## config.mk

```make
export PLATFORM = ihp-sg13g2
export DESIGN_NAME = pc_sel_unit_flat
export DESIGN_NICKNAME = d
export VERILOG_FILES = /design/src/rtl/pc_sel_unit_if.sv /design/src/rtl/pc_sel_unit.sv /design/src/flat_wrapper.sv
export SDC_FILE = /design/constraint.sdc
export NUM_CORES = 1
export LEC_CHECK = 0
export BUFFER_PORTS_ARGS = -buffer_cell sg13g2_buf_2
export CORE_MARGIN = 17
export CORE_UTILIZATION = 51
export DETAILED_ROUTE_END_ITERATION = 6
export PLACE_DENSITY = 0.94
export SYNTH_ARGS = -nofsm -noshare
export SYNTH_HDL_FRONTEND = slang
export SYNTH_SLANG_ARGS = --single-unit
```

## constraint.sdc

```tcl
create_clock -name i_clk -period 6.6 [get_ports i_clk]
set_clock_uncertainty 0.1 [all_clocks]
set_input_delay 1.98 -clock i_clk [delete_from_list [all_inputs] [get_ports i_clk]]
set_output_delay 1.98 -clock i_clk [all_outputs]
set_load 0.005 [all_outputs]
```

## src/rtl/pc_sel_unit_if.sv

```systemverilog
// Bus between the PC unit and its controller: write enable, source select, sources,
// interrupt inputs, and the PC, MEPC and status outputs. Signal prefixes are from the unit's view.
interface pc_sel_unit_if #(
    parameter int WIDTH = 32,
    parameter int NSRC  = 6
);
    logic                   i_pcWe;
    logic [3:0]             i_pcSel;
    logic [NSRC*WIDTH-1:0]  i_dSrc;
    logic                   i_intr;
    logic [WIDTH-1:0]       i_mtvec;
    logic [WIDTH-1:0]       o_pc;
    logic [WIDTH-1:0]       o_pcPlus4;
    logic [WIDTH-1:0]       o_mepc;
    logic                   o_intrTaken;
    logic                   o_selErr;
    logic                   o_misalign;

    modport master (
        output i_pcWe, i_pcSel, i_dSrc, i_intr, i_mtvec,
        input  o_pc, o_pcPlus4, o_mepc, o_intrTaken, o_selErr, o_misalign
    );

    modport slave (
        input  i_pcWe, i_pcSel, i_dSrc, i_intr, i_mtvec,
        output o_pc, o_pcPlus4, o_mepc, o_intrTaken, o_selErr, o_misalign
    );
endinterface

```

## src/rtl/pc_sel_unit.sv

```systemverilog
// PC unit: N-way next-PC select, PC register, PC+4, interrupt redirect with MEPC capture.
// Optional macro PC_ALIGN_CHECK_EN suppresses non-interrupt loads to targets with bits [1:0] != 0.
module pc_sel_unit #(
    parameter int               WIDTH   = 32,
    parameter int               NSRC    = 6,
    parameter logic [WIDTH-1:0] RST_VEC = '0
) (
    input logic          i_clk,
    input logic          i_rst,
    pc_sel_unit_if.slave bus
);
    typedef enum logic {IDLE = 1'b0, PEND = 1'b1} pendState_t;

    localparam logic [4:0] NSRC_L = 5'(NSRC);

    pendState_t       r_pend;
    logic [WIDTH-1:0] r_pc;
    logic [WIDTH-1:0] r_mepc;
    logic             r_intrQ;
    logic             r_intrTaken;
    logic             r_selErr;

    logic [WIDTH-1:0] w_pcPlus4;
    logic [WIDTH-1:0] w_cand;
    logic             w_selLegal;
    logic             w_intrRise;
    logic             w_take;
    logic             w_targetBad;
    logic             w_unusedSlot0;

    assign w_pcPlus4     = r_pc + {{(WIDTH-3){1'b0}}, 3'd4};
    assign w_selLegal    = ({1'b0, bus.i_pcSel} < NSRC_L);
    assign w_intrRise    = bus.i_intr & ~r_intrQ;
    assign w_take        = bus.i_pcWe & (r_pend == PEND);
    assign w_unusedSlot0 = ^bus.i_dSrc[WIDTH-1:0];

    // Slot 0 of the flattened source bus is replaced by the internal incrementer.
    always_comb begin
        w_cand = w_pcPlus4;
        for (int k = 1; k < NSRC; k++) begin
            if (bus.i_pcSel == 4'(k)) begin
                w_cand = bus.i_dSrc[k*WIDTH +: WIDTH];
            end
        end
    end

    always_ff @(posedge i_clk or posedge i_rst) begin
        if (i_rst) begin
            r_pc        <= RST_VEC;
            r_mepc      <= '0;
            r_pend      <= IDLE;
            r_intrQ     <= 1'b0;
            r_intrTaken <= 1'b0;
            r_selErr    <= 1'b0;
        end else begin
            r_intrQ     <= bus.i_intr;
            r_intrTaken <= w_take;
            // A fresh edge in the take cycle keeps the interrupt pending.
            if (w_intrRise) begin
                r_pend <= PEND;
            end else if (w_take) begin
                r_pend <= IDLE;
            end
            if (bus.i_pcWe) begin
                if (!w_selLegal) begin
                    r_selErr <= 1'b1;
                end
                if (w_take) begin
                    r_pc   <= bus.i_mtvec;
                    r_mepc <= w_selLegal ? w_cand : w_pcPlus4;
                end else if (w_selLegal && !w_targetBad) begin
                    r_pc <= w_cand;
                end
            end
        end
    end

`ifdef PC_ALIGN_CHECK_EN
    logic r_misalign;

    assign w_targetBad = |w_cand[1:0];

    always_ff @(posedge i_clk or posedge i_rst) begin
        if (i_rst) begin
            r_misalign <= 1'b0;
        end else if (bus.i_pcWe && !w_take && w_selLegal && w_targetBad) begin
            r_misalign <= 1'b1;
        end
    end

    assign bus.o_misalign = r_misalign;
`else
    assign w_targetBad    = 1'b0;
    assign bus.o_misalign = 1'b0;
`endif

    assign bus.o_pc        = r_pc;
    assign bus.o_pcPlus4   = w_pcPlus4;
    assign bus.o_mepc      = r_mepc;
    assign bus.o_intrTaken = r_intrTaken;
    assign bus.o_selErr    = r_selErr;
endmodule

```

## src/flat_wrapper.sv

```systemverilog
// flat-port wrapper written by rule: the top's interface ports become plain ports
module pc_sel_unit_flat 
#(
    parameter int               WIDTH   = 32,
    parameter int               NSRC    = 6,
    parameter logic [WIDTH-1:0] RST_VEC = '0
)
  (i_clk, i_rst, bus_i_pcWe, bus_i_pcSel, bus_i_dSrc, bus_i_intr, bus_i_mtvec, bus_o_pc, bus_o_pcPlus4, bus_o_mepc, bus_o_intrTaken, bus_o_selErr, bus_o_misalign);
  pc_sel_unit_if #(.WIDTH(WIDTH), .NSRC(NSRC)) bus_i ();
  input logic i_clk;
  input logic i_rst;
  input wire logic [$bits(bus_i.i_pcWe)-1:0] bus_i_pcWe;
  input wire logic [$bits(bus_i.i_pcSel)-1:0] bus_i_pcSel;
  input wire logic [$bits(bus_i.i_dSrc)-1:0] bus_i_dSrc;
  input wire logic [$bits(bus_i.i_intr)-1:0] bus_i_intr;
  input wire logic [$bits(bus_i.i_mtvec)-1:0] bus_i_mtvec;
  output wire logic [$bits(bus_i.o_pc)-1:0] bus_o_pc;
  output wire logic [$bits(bus_i.o_pcPlus4)-1:0] bus_o_pcPlus4;
  output wire logic [$bits(bus_i.o_mepc)-1:0] bus_o_mepc;
  output wire logic [$bits(bus_i.o_intrTaken)-1:0] bus_o_intrTaken;
  output wire logic [$bits(bus_i.o_selErr)-1:0] bus_o_selErr;
  output wire logic [$bits(bus_i.o_misalign)-1:0] bus_o_misalign;
  assign bus_i.i_pcWe = bus_i_pcWe;
  assign bus_i.i_pcSel = bus_i_pcSel;
  assign bus_i.i_dSrc = bus_i_dSrc;
  assign bus_i.i_intr = bus_i_intr;
  assign bus_i.i_mtvec = bus_i_mtvec;
  assign bus_o_pc = bus_i.o_pc;
  assign bus_o_pcPlus4 = bus_i.o_pcPlus4;
  assign bus_o_mepc = bus_i.o_mepc;
  assign bus_o_intrTaken = bus_i.o_intrTaken;
  assign bus_o_selErr = bus_i.o_selErr;
  assign bus_o_misalign = bus_i.o_misalign;
  pc_sel_unit #(.WIDTH(WIDTH), .NSRC(NSRC), .RST_VEC(RST_VEC)) u_core (.i_clk(i_clk), .i_rst(i_rst), .bus(bus_i));
endmodule
```

### Word-level counts from Yosys, hierarchy flattened

Cells that the tools add are included.

| storage, ports and cells | value |
|---|---|
| flip-flop bits (word level) | 68 |
| bits of input ports | 232 |

| operators by class | value |
|---|---|
| add/subtract/negate cells | 1 |
| order comparisons | 1 |
| equal/unequal tests | 5 |
| multiplexer cells | 10 |
| bitwise gates (word level) | 4 |
| reduce and logical (&&, ||, !) cells | 5 |

Operators with widths:

| cell | number |
|---|---|
| $mux 32 | 8 |
| $add 32x3->32 const B | 1 |
| $eq 4x2->1 const B | 2 |
| $eq 4x3->1 const B | 2 |
| $reduce_and 2->1 | 3 |
| $eq 4x1->1 const B | 1 |
| $lt 4x3->1 const B | 1 |
| $reduce_bool 2->1 | 2 |
| $and 1x1->1 | 2 |
| $mux 1 | 2 |
| $not 1->1 | 2 |

### Logic depth before layout (Yosys ltp)

Gate-level depths: netlist (run 1).

| depth | value |
|---|---|
| depth after elaboration | 8 |
| depth in mapped cells | 10 |
| gate-level depth less buffers | 7 |

### Least setup slack after synthesis (run 1)

No wires, ideal clock.

| path | value |
|---|---|
| kind | register to output |
| start point | register u_core.r_pc[9], in the netlist u_core.bus.o_pc[9] |
| end point | output bus_o_pcPlus4[30] |
| data arrival time | 1185 ps |
| data required time | 4520 ps |
| slack | 3335 ps |
| cell stages (with the launch flop) | 7 |
| path buffers | 1 |
| path through | dfrbpq_1 nand3_1 nor4_2 and4_1 buf_4 nand3_1 xnor2_1 |

| on the way | value |
|---|---|
| word-level cells in the longest chain between the ends | 1 |

RTL lines:

| element | line | source |
|---|---|---|
| from (decl) | pc_sel_unit.sv:17 | `logic [WIDTH-1:0] r_pc;` |
| from (signal assigned) | pc_sel_unit.sv:69 | `r_pc <= bus.i_mtvec;` |
| from (signal assigned) | pc_sel_unit.sv:72 | `r_pc <= w_cand;` |
| $add 32x3->32 | pc_sel_unit.sv:31 | `assign w_pcPlus4 = r_pc + {{(WIDTH-3){1'b0}}, 3'd4};` |
| to (decl) | flat_wrapper.sv:18 | `output wire logic [$bits(bus_i.o_pcPlus4)-1:0] bus_o_pcPlus4;` |

Every way passes these cells.

### Worst setup path after layout (run 1)

| path | value |
|---|---|
| start point | register u_core.r_pc[2], in the netlist u_core.bus.o_pc[2] |
| end point | output bus_o_pcPlus4[30] |

Same word-level chain as after synthesis.

==> impl_metrics.json, run 1 <==
{
  "cp_max_fo": 8,
  "wirelength_um": 33460,
  "cts_buffer_depth": 2,
  "hp-start": "u_core.bus.o_mepc[25]$_DFFE_PP0P_",
  "cp.depth": 6,
  "num_vias": 6692,
  "drv_cap": 0,
  "min_period_over_period_pct": 63.84,
  "holdBufCountCts": 0,
  "p_clk_share_pct": 21.3,
  "die_h_um": 170.6,
  "fillers": 905,
  "finish.utilization_pct": 69.97,
  "timing.final.crit_period_ns": 4.214,
  "rsz0062_at_grt": "no",
  "cp_slowest_cell": "nand4_1",
  "r2r_slack_ns": 4.20,
  "hpwl_um": 28410,
  "path_cells": "nand4_1 -> nor2_2 -> and4_1 -> nand3_1 -> xnor2_1 -> buf_2",
  "hold_violations": 0,
  "powerDensity_mw_per_mm2": 119.1,
  "cp-start-kind": "register",
  "cp.required_ns": 4.52,
  "synth_cell_types": 36,
  "relSlewSlack_pct": 75.34,
  "syn_inst": 682,
  "grt_overflow_total": 0,
  "leakage_nw": 420.5,
  "routed_via_density": 6.548,
  "setup_violations": 0,
  "multi_input_area_mm2": 0.005206,
  "setup_tns_ns": 0,
  "cts-htree-levels": 4,
  "antenna_found_initial": 0,
  "tritoncts": "built",
  "worstPathArrival_ns": 2.13,
  "antenna_cells": 0,
  "drcViolationCount": 0,
  "row_count": 35,
  "die-area_mm2": 0.02910,
  "drtIter0Drc": 619,
  "switchingPower_w": 0.0004185,
  "worstSetupPathType": "reg -> out",
  "cts_buffers": 17,
  "drive_above_1_share_pct": 31.70,
  "grt_pass1_vias": 6412,
  "worst_pin_slew_ns": 0.6183,
  "combPwrFrac_pct": 28.7,
  "cts_sinks": 68,
  "tap_cells": 0,
  "synth_area_mm2": 0.009515,
  "cpLargestDelayFamily": "simple AND/OR/NAND/NOR gates",
  "max_freq_mhz": 237.3,
  "drv_fanout": 1,
  "r2r-end": "u_core.bus.o_pc[14]$_DFFE_PP0P_",
  "path_clk_slew_ns": 0.04,
  "syn_to_final_growth_pct": 32.17,
  "slowest_delay_ns": 0.55,
  "critPathBufInv": 1,
  "min-delay-path-class": "reg -> reg",
  "vdd_ir_drop_max_mv": 1.590,
  "timing.rr.start": "u_core.bus.o_pc[2]$_DFFE_PP0P_",
  "pwr-share-seq_pct": 50.0,
  "ys_warn_count": 1,
  "synth_nets": 914,
  "die_x_um": 170.6,
  "firstDrtPassIters": 5,
  "violations": "fanout limit",
  "place_inst": 993,
  "grt_first_pass_wirelength_um": 48600,
  "io_pins": 331,
  "cts-root-buf": "buf_4",
  "power.share.switching_pct": 27.94,
  "grt_max_degree": 17,
  "postCtsSetupBuffers": 0,
  "internal-power_w": 0.001079,
  "cts_resized": 0,
  "hold_depth": 2,
  "wire_per_inst_um": 32.74,
  "portBuffers": 297,
  "worst_r2r_path_depth": 7,
  "end_kind": "output port",
  "min_to": "u_core.bus.o_mepc[25]$_DFFE_PP0P_",
  "initial_core_util_pct": 52.94,
  "finalNetCount": 1244,
  "coreArea_mm2": 0.01797,
  "synth_seq_area_share_pct": 35.02,
  "avgSynthCellArea_um2": 13.95,
  "instances_no_fill": 1022,
  "gp_congestion": 0.5974,
  "status": "finished, violations left",
  "seqCellArea_mm2": 0.003331,
  "finalMaxSlewViolations": 0,
  "clk_latency_ns": 0.33,
  "grt_use_total_pct": 15.17,
  "ys_ff_latch": 68,
  "antenna_left": 0
}
per-layer routing:
metal	share of wire, %	global-route usage [%]	vias up	routed length [um]
Metal1	-	-	3155	-
Metal2	49	38.80	3121	16390
Metal3	44	23.16	409	14640
Metal4	7.1	0.5156	7	2364
Metal5	0.16	0	-	55
flip-flops by register name, indices dropped and copies added (netlist names):
register / cells
u_core.r_intrQ: 1
u_core.r_pend: 1
u_core.bus.o_pc: 32
u_core.bus.o_intrTaken: 1
u_core.bus.o_selErr: 1
u_core.bus.o_mepc: 32
cells by family after synthesis:
kind of cell              count (synthesis)  synth area share [%]
DFF                                      68                 35.02
other                                     1               0.07629
xor gates and xnor gates                 30                 4.577
buffers and inverters                   121                 10.20
muxes                                    27                 5.150
AOI/OAI and AO/OA                       224                 25.56
and+or+nand+nor                         211                 19.42
layout by cell type (no fill, tap or decap), types with 16 or more instances in the layout:
master	n
buf_2	297
a21o_1	17
nand2_1	59
buf_8	16
nand2b_1	18
mux2_1	27
a21oi_1	36
xnor2_1	23
nor3_1	30
dfrbpq_1	68
inv_1	69
buf_1	77
a221oi_1	46
a22oi_1	46
o21ai_1	78
nor2_1	36
power groups by stage:
stage	Clock (W)	Combinational (W)	Sequential (W)
6_report	0.000318	0.000430	0.000749
5_1_grt	0.000338	0.000467	0.000758
4_1_cts	0.000320	0.000426	0.000748
3_5_place_dp	0	0.000424	0.000752
3_3_place_gp	0	0.000412	0.000748
2_1_floorplan	0	0.000207	0.000738
metrics by stage:
step                      power (W)  instance area, um^2  setup slack (ns)  hold WS, ns
final                      0.001498                12580             2.386       0.1838
after global routing       0.001563                12580             2.220       0.2004
after CTS                  0.001493                12580             2.419       0.1855
after detailed placement   0.001176                12120             2.436       0.1757
after global placement     0.001161                12120             2.469       0.1707
after floorplan           0.0009457                 9515             3.124       0.1670
Yosys cell counts:
cell type   n  share of area [%]
buf_1      41                3.1
or2_2       1               0.11
inv_4       1               0.11
nor2_1     36                2.7
nand3b_1    1               0.13
and4_2      2               0.34
nor4_2      2               0.46
dfrbpq_1   68                 35
or3_1       3               0.40
a22oi_1    46                5.2
a221oi_1   46                7.0
o21ai_1    78                7.4
xnor2_1    23                3.5
nor4_1      1               0.11
nor2b_1     8               0.76
nand2_1    59                4.5
nor2_2      2               0.23
nor3_1     30                2.9
and3_1      3               0.40
nand3_1    14                1.3
nand4_1     8               0.92
mux2_1     27                5.1
nand2_2     1               0.11
buf_2       9               0.86
and4_1      3               0.46
a21oi_1    36                3.4
a21oi_2     1               0.15
inv_1      57                3.3
buf_4       4               0.61
and2_1     14                1.3
nand2b_1   18                1.7
tielo       1              0.076
a21o_1     17                2.3
xor2_1      7                1.1
buf_8       9                2.2
or2_1       5               0.48
worst max path at each step:
| stage | startpoint | to | slack [ns] |
|---|---|---|---|
| 2_1_floorplan | i_rst | u_core.bus.o_intrTaken$_DFF_PP0_ | 3.12 |
| 3_3_place_gp | bus_i_pcSel[1] | u_core.bus.o_pc[17]$_DFFE_PP0P_ | 2.47 |
| 3_5_place_dp | bus_i_pcSel[1] | u_core.bus.o_pc[17]$_DFFE_PP0P_ | 2.44 |
| 4_1_cts | u_core.bus.o_pc[2]$_DFFE_PP0P_ | bus_o_pcPlus4[30] | 2.42 |
| 5_1_grt | u_core.bus.o_pc[2]$_DFFE_PP0P_ | bus_o_pcPlus4[30] | 2.22 |
| 6_report | u_core.bus.o_pc[2]$_DFFE_PP0P_ | bus_o_pcPlus4[30] | 2.39 |
worst min-delay path: cells and delay by family (launching register included):
family	cells	cell delay [ns]
AO/OA/AOI/OAI	1	0.04
flip-flops	1	0.18
AND/OR/NAND/NOR	1	0.04
layout make-up:
class | count | area share (%)
timing repair buffer | 374 | 25.87
multi-input combinational | 492 | 41.39
clock inverter | 12 | 0.5194
clock buffer | 17 | 3.116
inverter | 58 | 2.554
tie | 1 | 0.05771
sequential | 68 | 26.49
Power figures use the tool's default switching activity.
==> inputs of run 2 (changes only) <==
--- a/config.mk
+++ b/config.mk
@@ -5,11 +5,12 @@
 export SDC_FILE = /design/constraint.sdc
 export NUM_CORES = 1
 export LEC_CHECK = 0
+export ABC_AREA = 1
 export BUFFER_PORTS_ARGS = -buffer_cell sg13g2_buf_2
 export CORE_MARGIN = 17
-export CORE_UTILIZATION = 51
+export CORE_UTILIZATION = 43
 export DETAILED_ROUTE_END_ITERATION = 6
-export PLACE_DENSITY = 0.94
+export PLACE_DENSITY = 0.86
 export SYNTH_ARGS = -nofsm -noshare
 export SYNTH_HDL_FRONTEND = slang
 export SYNTH_SLANG_ARGS = --single-unit
==> constraint.sdc (replaced) <==
create_clock -name i_clk -period 3.5 [get_ports i_clk]
set_clock_uncertainty 0.1 [all_clocks]
set_input_delay 1.05 -clock i_clk [delete_from_list [all_inputs] [get_ports i_clk]]
set_output_delay 1.05 -clock i_clk [all_outputs]
set_load 0.005 [all_outputs]
==> run 2 against run 1 <==
  * The flow still finishes with violations (fanout limit)
  * Setup slack got worse by 2.3 ns
  * Cell count increased by 7.7%
  * Register-to-register slack got worse by 3.4 ns
  * Critical path type unchanged
  * Clock-buffer cell count unchanged
  * Global-route usage decreased by 2.3 points
  * Sequential cell count unchanged
  * Routed wire length decreased by 2.7%
  * Via count decreased by 3.5%
  * First-iteration DRC count decreased by 28%
  * Synthesized area decreased by 2.1%
  * Combinational power increased by 100%
  * Core utilization decreased by 7.9 points
==> impl_metrics.json, run 2 <==
{
  "tritoncts": "built",
  "relSlewSlack_pct": 82.92,
  "synth_cell_types": 31,
  "worstSetupPathType": "reg -> out",
  "end_kind": "output port",
  "drtIter0Drc": 444,
  "combPwrFrac_pct": 26.3,
  "leakage_nw": 587.0,
  "grt_use_total_pct": 12.87,
  "synth_compound_area_share_pct": 28.02,
  "worst_pin_slew_ns": 0.4283,
  "final_cell_mix": "buf_2 (305), o21ai_1 (116), a21oi_1 (97), buf_1 (96), nand2_1 (84)",
  "num_vias": 6457,
  "wire_per_inst_um": 29.57,
  "cts_buffer_depth": 2,
  "synth_mux_area_share_pct": 2.532,
  "firstDrtPassIters": 4,
  "rsz0062_at_grt": "yes",
  "holdBufCountCts": 0,
  "synthFlopType": "dfrbpq_1",
  "switchingPower_w": 0.0008424,
  "synth_nets": 956,
  "syn_inst": 724,
  "antenna_cells": 0,
  "ys_ff_latch": 68,
  "violations": "fanout limit",
  "status": "finished, violations left",
  "tap_cells": 0,
  "synth_area_mm2": 0.009317,
  "routed_via_density": 5.865,
  "cts-htree-levels": 4,
  "setup_violations": 0,
  "synthSimpleGateAreaFrac_pct": 20.82,
  "syn_to_final_growth_pct": 40.60,
  "initial_core_util_pct": 44.16,
  "antenna_left": 0,
  "clk_latency_ns": 0.29,
  "internal-power_w": 0.002419,
  "p_clk_share_pct": 30.2,
  "ys_warn_count": 1,
  "drv_cap": 0,
  "die_h_um": 181.2,
  "grt_overflow_total": 0,
  "finalNetCount": 1323,
  "fillers": 1170,
  "max_freq_mhz": 291.1,
  "timing.final.crit_period_ns": 3.436,
  "cts-root-buf": "buf_8",
  "synth_seq_area_share_pct": 35.76,
  "final_common_cell": "buf_2",
  "yosysMostFrequentCell": "o21ai_1",
  "die-area_mm2": 0.03283,
  "powerDensity_mw_per_mm2": 249.0,
  "avgSynthCellArea_um2": 12.87,
  "pre_cts_ws_ns": 0.1647,
  "synth-xor-area-share_pct": 2.649,
  "min-delay-path-class": "reg -> reg",
  "coreArea_mm2": 0.02110,
  "gp_congestion": 0.6138,
  "hpwl_um": 27170,
  "portBuffers": 297,
  "drive_above_1_share_pct": 32.33,
  "die_x_um": 181.2,
  "cts_buffers": 17,
  "vdd_ir_drop_max_mv": 3.544,
  "worst_hold_slack_ns": 0.1839,
  "grt_first_pass_wirelength_um": 46940,
  "synth_comb_area_leader": "compound AO/OA/AOI/OAI gates",
  "yosysTopAreaCell": "dfrbpq_1",
  "cts_sinks": 68,
  "drv_fanout": 1,
  "grt_max_degree": 17,
  "drcViolationCount": 0,
  "pwr-share-seq_pct": 43.4,
  "setup_tns_ns": 0,
  "cp-start-kind": "register",
  "wirelength_um": 32550,
  "power.share.switching_pct": 25.83,
  "timing.final.ws_setup_ns": 0.06443,
  "cp.required_ns": 2.35,
  "io_pins": 331,
  "min_period_over_period_pct": 98.16,
  "worstPathArrival_ns": 2.29,
  "path_clk_slew_ns": 0.03,
  "yosysTopAreaCellShare_pct": 35.76,
  "synth.top_cells.by_count": "o21ai_1 (116), a21oi_1 (97), nand2_1 (84)",
  "antenna_found_initial": 0,
  "row_count": 38,
  "grt_pass1_vias": 6286,
  "finalMaxSlewViolations": 0,
  "hold_violations": 0,
  "cp_max_fo": 4,
  "synth_area_leaders": "dfrbpq_1 (36%), o21ai_1 (11%), a21oi_1 (9.4%)"
}
## run 2: path summary, 6_finish.rpt
kind | from | slack (ns) | cells after the start | to
max | u_core.bus.o_pc[3]$_DFFE_PP0P_ | 0.06 | 15 | bus_o_pcPlus4[25]
min | u_core.bus.o_selErr$_DFFE_PP0P_ | 0.18 | 1 | u_core.bus.o_selErr$_DFFE_PP0P_
max reg2reg | u_core.bus.o_pc[3]$_DFFE_PP0P_ | 0.85 | 20 | u_core.bus.o_pc[25]$_DFFE_PP0P_
min reg2reg | u_core.bus.o_selErr$_DFFE_PP0P_ | 0.18 | 1 | u_core.bus.o_selErr$_DFFE_PP0P_
max in group asynchronous | i_rst | 1.60 | 5 | u_core.bus.o_mepc[0]$_DFFE_PP0P_
min in group asynchronous | i_rst | 1.09 | 3 | u_core.bus.o_pc[6]$_DFFE_PP0P_
## run 2: power by group through the flow
stage | Sequential [W] | Combinational [W] | Clock, W
after global routing | 0.00143 | 0.000944 | 0.00103
after floorplan | 0.00140 | 0.000398 | 0
after CTS | 0.00142 | 0.000844 | 0.000994
after global placement | 0.00141 | 0.000824 | 0
final | 0.00142 | 0.000859 | 0.000986
after detailed placement | 0.00142 | 0.000838 | 0
## run 2: kinds of logic after synthesis
family / count (synthesis)
other: 1
AO/OA/AOI/OAI: 268
flip-flops: 68
multiplexers: 13
XOR/XNOR: 17
buffers and inverters: 126
AND/OR/NAND/NOR: 231
## run 2: final cells by class
cell class,instances,area (um^2),area share [%]
clock inverters,12,65.32,0.4986
multi-input cells,529,5033,38.42
inverters,70,391.9,2.992
clock buffers,17,749.3,5.720
repair buffers,404,3516,26.84
flip-flops and latches,68,3337,25.47
tie cells,1,7.258,0.05540
## run 2: stage by stage
step / cells / area, um^2 / util (%) / total power (W)
floorplan: 724 / 9317 / - / 0.001803
finish: 1101 / 13100 / 62.09 / 0.003262
CTS: 1087 / 12980 / 61.52 / 0.003252
global route: 1101 / 13100 / 62.09 / 0.003410
global placement: 1055 / 12130 / 57.47 / 0.002237
detailed placement: 1055 / 12130 / 57.47 / 0.002257
## run 2: what timing repair did
item,in CTS,in global routing
pin swaps,2,13
setup buffers,3,14
gates resized for setup,0,4
endpoints found under the setup margin,8,9
## run 2: layer usage
layer / global-route usage, % / vias to the layer above / wire length (um)
Metal3: 20.66 / 297 / 14820
Metal1: - / 3228 / -
Metal5: 0 / - / 44
Metal4: 0.6816 / 7 / 2050
Metal2: 31.49 / 2925 / 15640
## run 2: critical path, stage by stage, from the launching register on
cell and delay, ns:
dfrbpq_2 0.20, nand2_2 0.06, nor3_2 0.14, nand4_1 0.18, nor3_2 0.17, nand4_1 0.14, buf_4 0.12, nor3_2 0.13
nand4_1 0.14, buf_4 0.12, buf_8 0.08, buf_1 0.09, nor2_1 0.14, nor2_1 0.08, nor2_2 0.09, buf_2 0.11
==> inputs of run 3 (changes only) <==
--- a/config.mk
+++ b/config.mk
@@ -8,9 +8,9 @@
 export ABC_AREA = 1
 export BUFFER_PORTS_ARGS = -buffer_cell sg13g2_buf_2
 export CORE_MARGIN = 17
-export CORE_UTILIZATION = 43
+export CORE_UTILIZATION = 47
 export DETAILED_ROUTE_END_ITERATION = 6
-export PLACE_DENSITY = 0.86
+export PLACE_DENSITY = 0.89
 export SYNTH_ARGS = -nofsm -noshare
 export SYNTH_HDL_FRONTEND = slang
 export SYNTH_SLANG_ARGS = --single-unit
==> constraint.sdc (replaced) <==
create_clock -name i_clk -period 3.6 [get_ports i_clk]
set_clock_uncertainty 0.1 [all_clocks]
set_input_delay 1.08 -clock i_clk [delete_from_list [all_inputs] [get_ports i_clk]]
set_output_delay 1.08 -clock i_clk [all_outputs]
set_load 0.005 [all_outputs]
==> run 3 against run 2 <==
  * The flow still finishes with violations (fanout limit)
  * Register-to-register slack improved by 0.12 ns
  * Global-route usage grew 0.83 points
  * Worst hold slack better by 0.0045 ns
  * Sequential share of layout area increased by 0.16 points
  * Total power is 3.2% lower
  * Sequential power shrank 3%
  * Routed wire length is 1.7% lower
  * Cell count is 0.73% lower
  * Core utilization is 6.1 points higher
  * Combinational power is 5.0% lower
  * Die area decreased by 6.9%
  * Sequential cell count is the same
  * Critical path type unchanged
  * Largest cell class unchanged
==> impl_metrics.json, run 3 (same netlist as run 2, synthesis figures left out) <==
{
  "slowest_delay_ns": 0.22,
  "cp_slowest_cell": "dfrbpq_1",
  "metal2Wirelength_um": 15570,
  "tap_cells": 0,
  "violations": "fanout limit",
  "routed-wl-metal3_um": 14440,
  "cts-root-buf": "buf_8",
  "end_kind": "output port",
  "grt_first_pass_wirelength_um": 46460,
  "wirelength_um": 32010,
  "io_pins": 331,
  "min_period_over_period_pct": 96.42,
  "grt_max_degree": 17,
  "firstDrtPassIters": 5,
  "drv_fanout": 1,
  "leakage_nw": 465.5,
  "clk_latency_ns": 0.29,
  "finalNetCount": 1315,
  "drv_cap": 0,
  "max_freq_mhz": 288.1,
  "final_common_cell": "buf_2",
  "grt_pass1_vias": 6309,
  "die_h_um": 174.8,
  "path_clk_slew_ns": 0.03,
  "finish.utilization_pct": 68.19,
  "grt_use_total_pct": 13.71,
  "powerDensity_mw_per_mm2": 242.8,
  "coreArea_mm2": 0.01907,
  "cts_sinks": 68,
  "cts_buffers": 17,
  "gp_congestion": 0.6265,
  "drcViolationCount": 0,
  "antenna_cells": 0,
  "routed_via_density": 6.015,
  "cpMostUsedCell": "nor3_2",
  "die_x_um": 174.8,
  "relSlewSlack_pct": 86.12,
  "hpwl_um": 26650,
  "hold_violations": 0,
  "antenna_left": 0,
  "cts_buffer_depth": 2,
  "drive_above_1_share_pct": 31.75,
  "num_vias": 6574,
  "path_cells": "nand2_2 -> nor3_2 -> nand4_1 -> nor3_2 -> nand4_1 -> buf_2 -> nor3_2 -> nand4_1 -> buf_4 -> nor3_2 -> buf_1 -> nand2_2 -> xnor2_1 -> buf_2",
  "worstPathArrival_ns": 2.29,
  "drtIter0Drc": 455,
  "finalMaxSlewViolations": 0,
  "metal4_length_um": 2008,
  "status": "finished, violations left",
  "setup_violations": 0,
  "worst_hold_slack_ns": 0.1884,
  "wire_per_inst_um": 29.29,
  "final_cell_mix": "buf_2 (300), o21ai_1 (116), a21oi_1 (97), buf_1 (95), nand2_1 (84)",
  "tritoncts": "built",
  "fillers": 1023,
  "cp_max_fo": 4,
  "cts-htree-levels": 4,
  "antenna_found_initial": 0,
  "grt_overflow_total": 0,
  "cp-start-kind": "register",
  "cp.required_ns": 2.42,
  "vdd_ir_drop_max_mv": 4.431,
  "die-area_mm2": 0.03055,
  "worstSetupPathType": "reg -> out",
  "row_count": 36,
  "syn_to_final_growth_pct": 39.59,
  "initial_core_util_pct": 48.85,
  "cpLargestDelayFamily": "simple AND/OR/NAND/NOR gates",
  "min-delay-path-class": "reg -> reg",
  "portBuffers": 297,
  "worst_pin_slew_ns": 0.3480,
  "timing.final.crit_period_ns": 3.471,
  "critPathBufInv": 4
}
[run 3: path summary, 6_finish.rpt]
| path | from | end | slack, ns | cells past startpoint |
|---|---|---|---|---|
| min in group asynchronous | i_rst | u_core.bus.o_mepc[16]$_DFFE_PP0P_ | 1.10 | 2 |
| max | u_core.bus.o_pc[3]$_DFFE_PP0P_ | bus_o_pcPlus4[31] | 0.13 | 14 |
| min reg2reg | u_core.bus.o_selErr$_DFFE_PP0P_ | u_core.bus.o_selErr$_DFFE_PP0P_ | 0.19 | 1 |
| max reg2reg | u_core.bus.o_pc[3]$_DFFE_PP0P_ | u_core.bus.o_pc[23]$_DFFE_PP0P_ | 0.97 | 19 |
| max in group asynchronous | i_rst | u_core.bus.o_pc[0]$_DFFE_PP0P_ | 1.78 | 4 |
| min | u_core.bus.o_selErr$_DFFE_PP0P_ | u_core.bus.o_selErr$_DFFE_PP0P_ | 0.19 | 1 |
[run 3: cell type report]
| cell class | count | area, um^2 | area share (%) |
|---|---|---|---|
| Multi-Input combinational cell | 529 | 5033 | 38.70 |
| Clock inverter | 12 | 65.32 | 0.5022 |
| Sequential cell | 68 | 3333 | 25.63 |
| Tie cell | 1 | 7.258 | 0.05580 |
| Clock buffer | 17 | 749.3 | 5.762 |
| Inverter | 70 | 391.9 | 3.013 |
| Timing Repair Buffer | 396 | 3426 | 26.34 |
[run 3: per-stage QoR]
stage	setup TNS, ns	instance area (um^2)	power, W	setup slack [ns]	std cells
after CTS	0	12920	0.003150	0.04127	1082
after global routing	-0.1197	13010	0.003290	-0.04948	1093
final	0	13010	0.003157	0.1290	1093
after detailed placement	0	12090	0.002184	0.2636	1052
after global placement	0	12090	0.002164	0.3378	1052
after floorplan	0	9317	0.001753	0.7349	724
[run 3: report_power, final]
group	switching, W	internal, W
logic	0.000420	0.000396
registers	0.000104	0.00127
clock network	0.000289	0.000674
total	0.000813	0.00234
[run 3: metal layers]
layer | share of wire (%) | GRT usage (%)
Metal4 | 6.3 | 0.3994
Metal5 | 0 | 0
Metal3 | 45 | 21.67
Metal2 | 49 | 34.26
[run 3: timing repair]
item | CTS | global route
setup buffers | 1 | 11
pin swaps | 1 | 9
hold buffers | 0 | 0
gates resized for setup | 0 | 1
endpoints found under the setup margin | 3 | 9
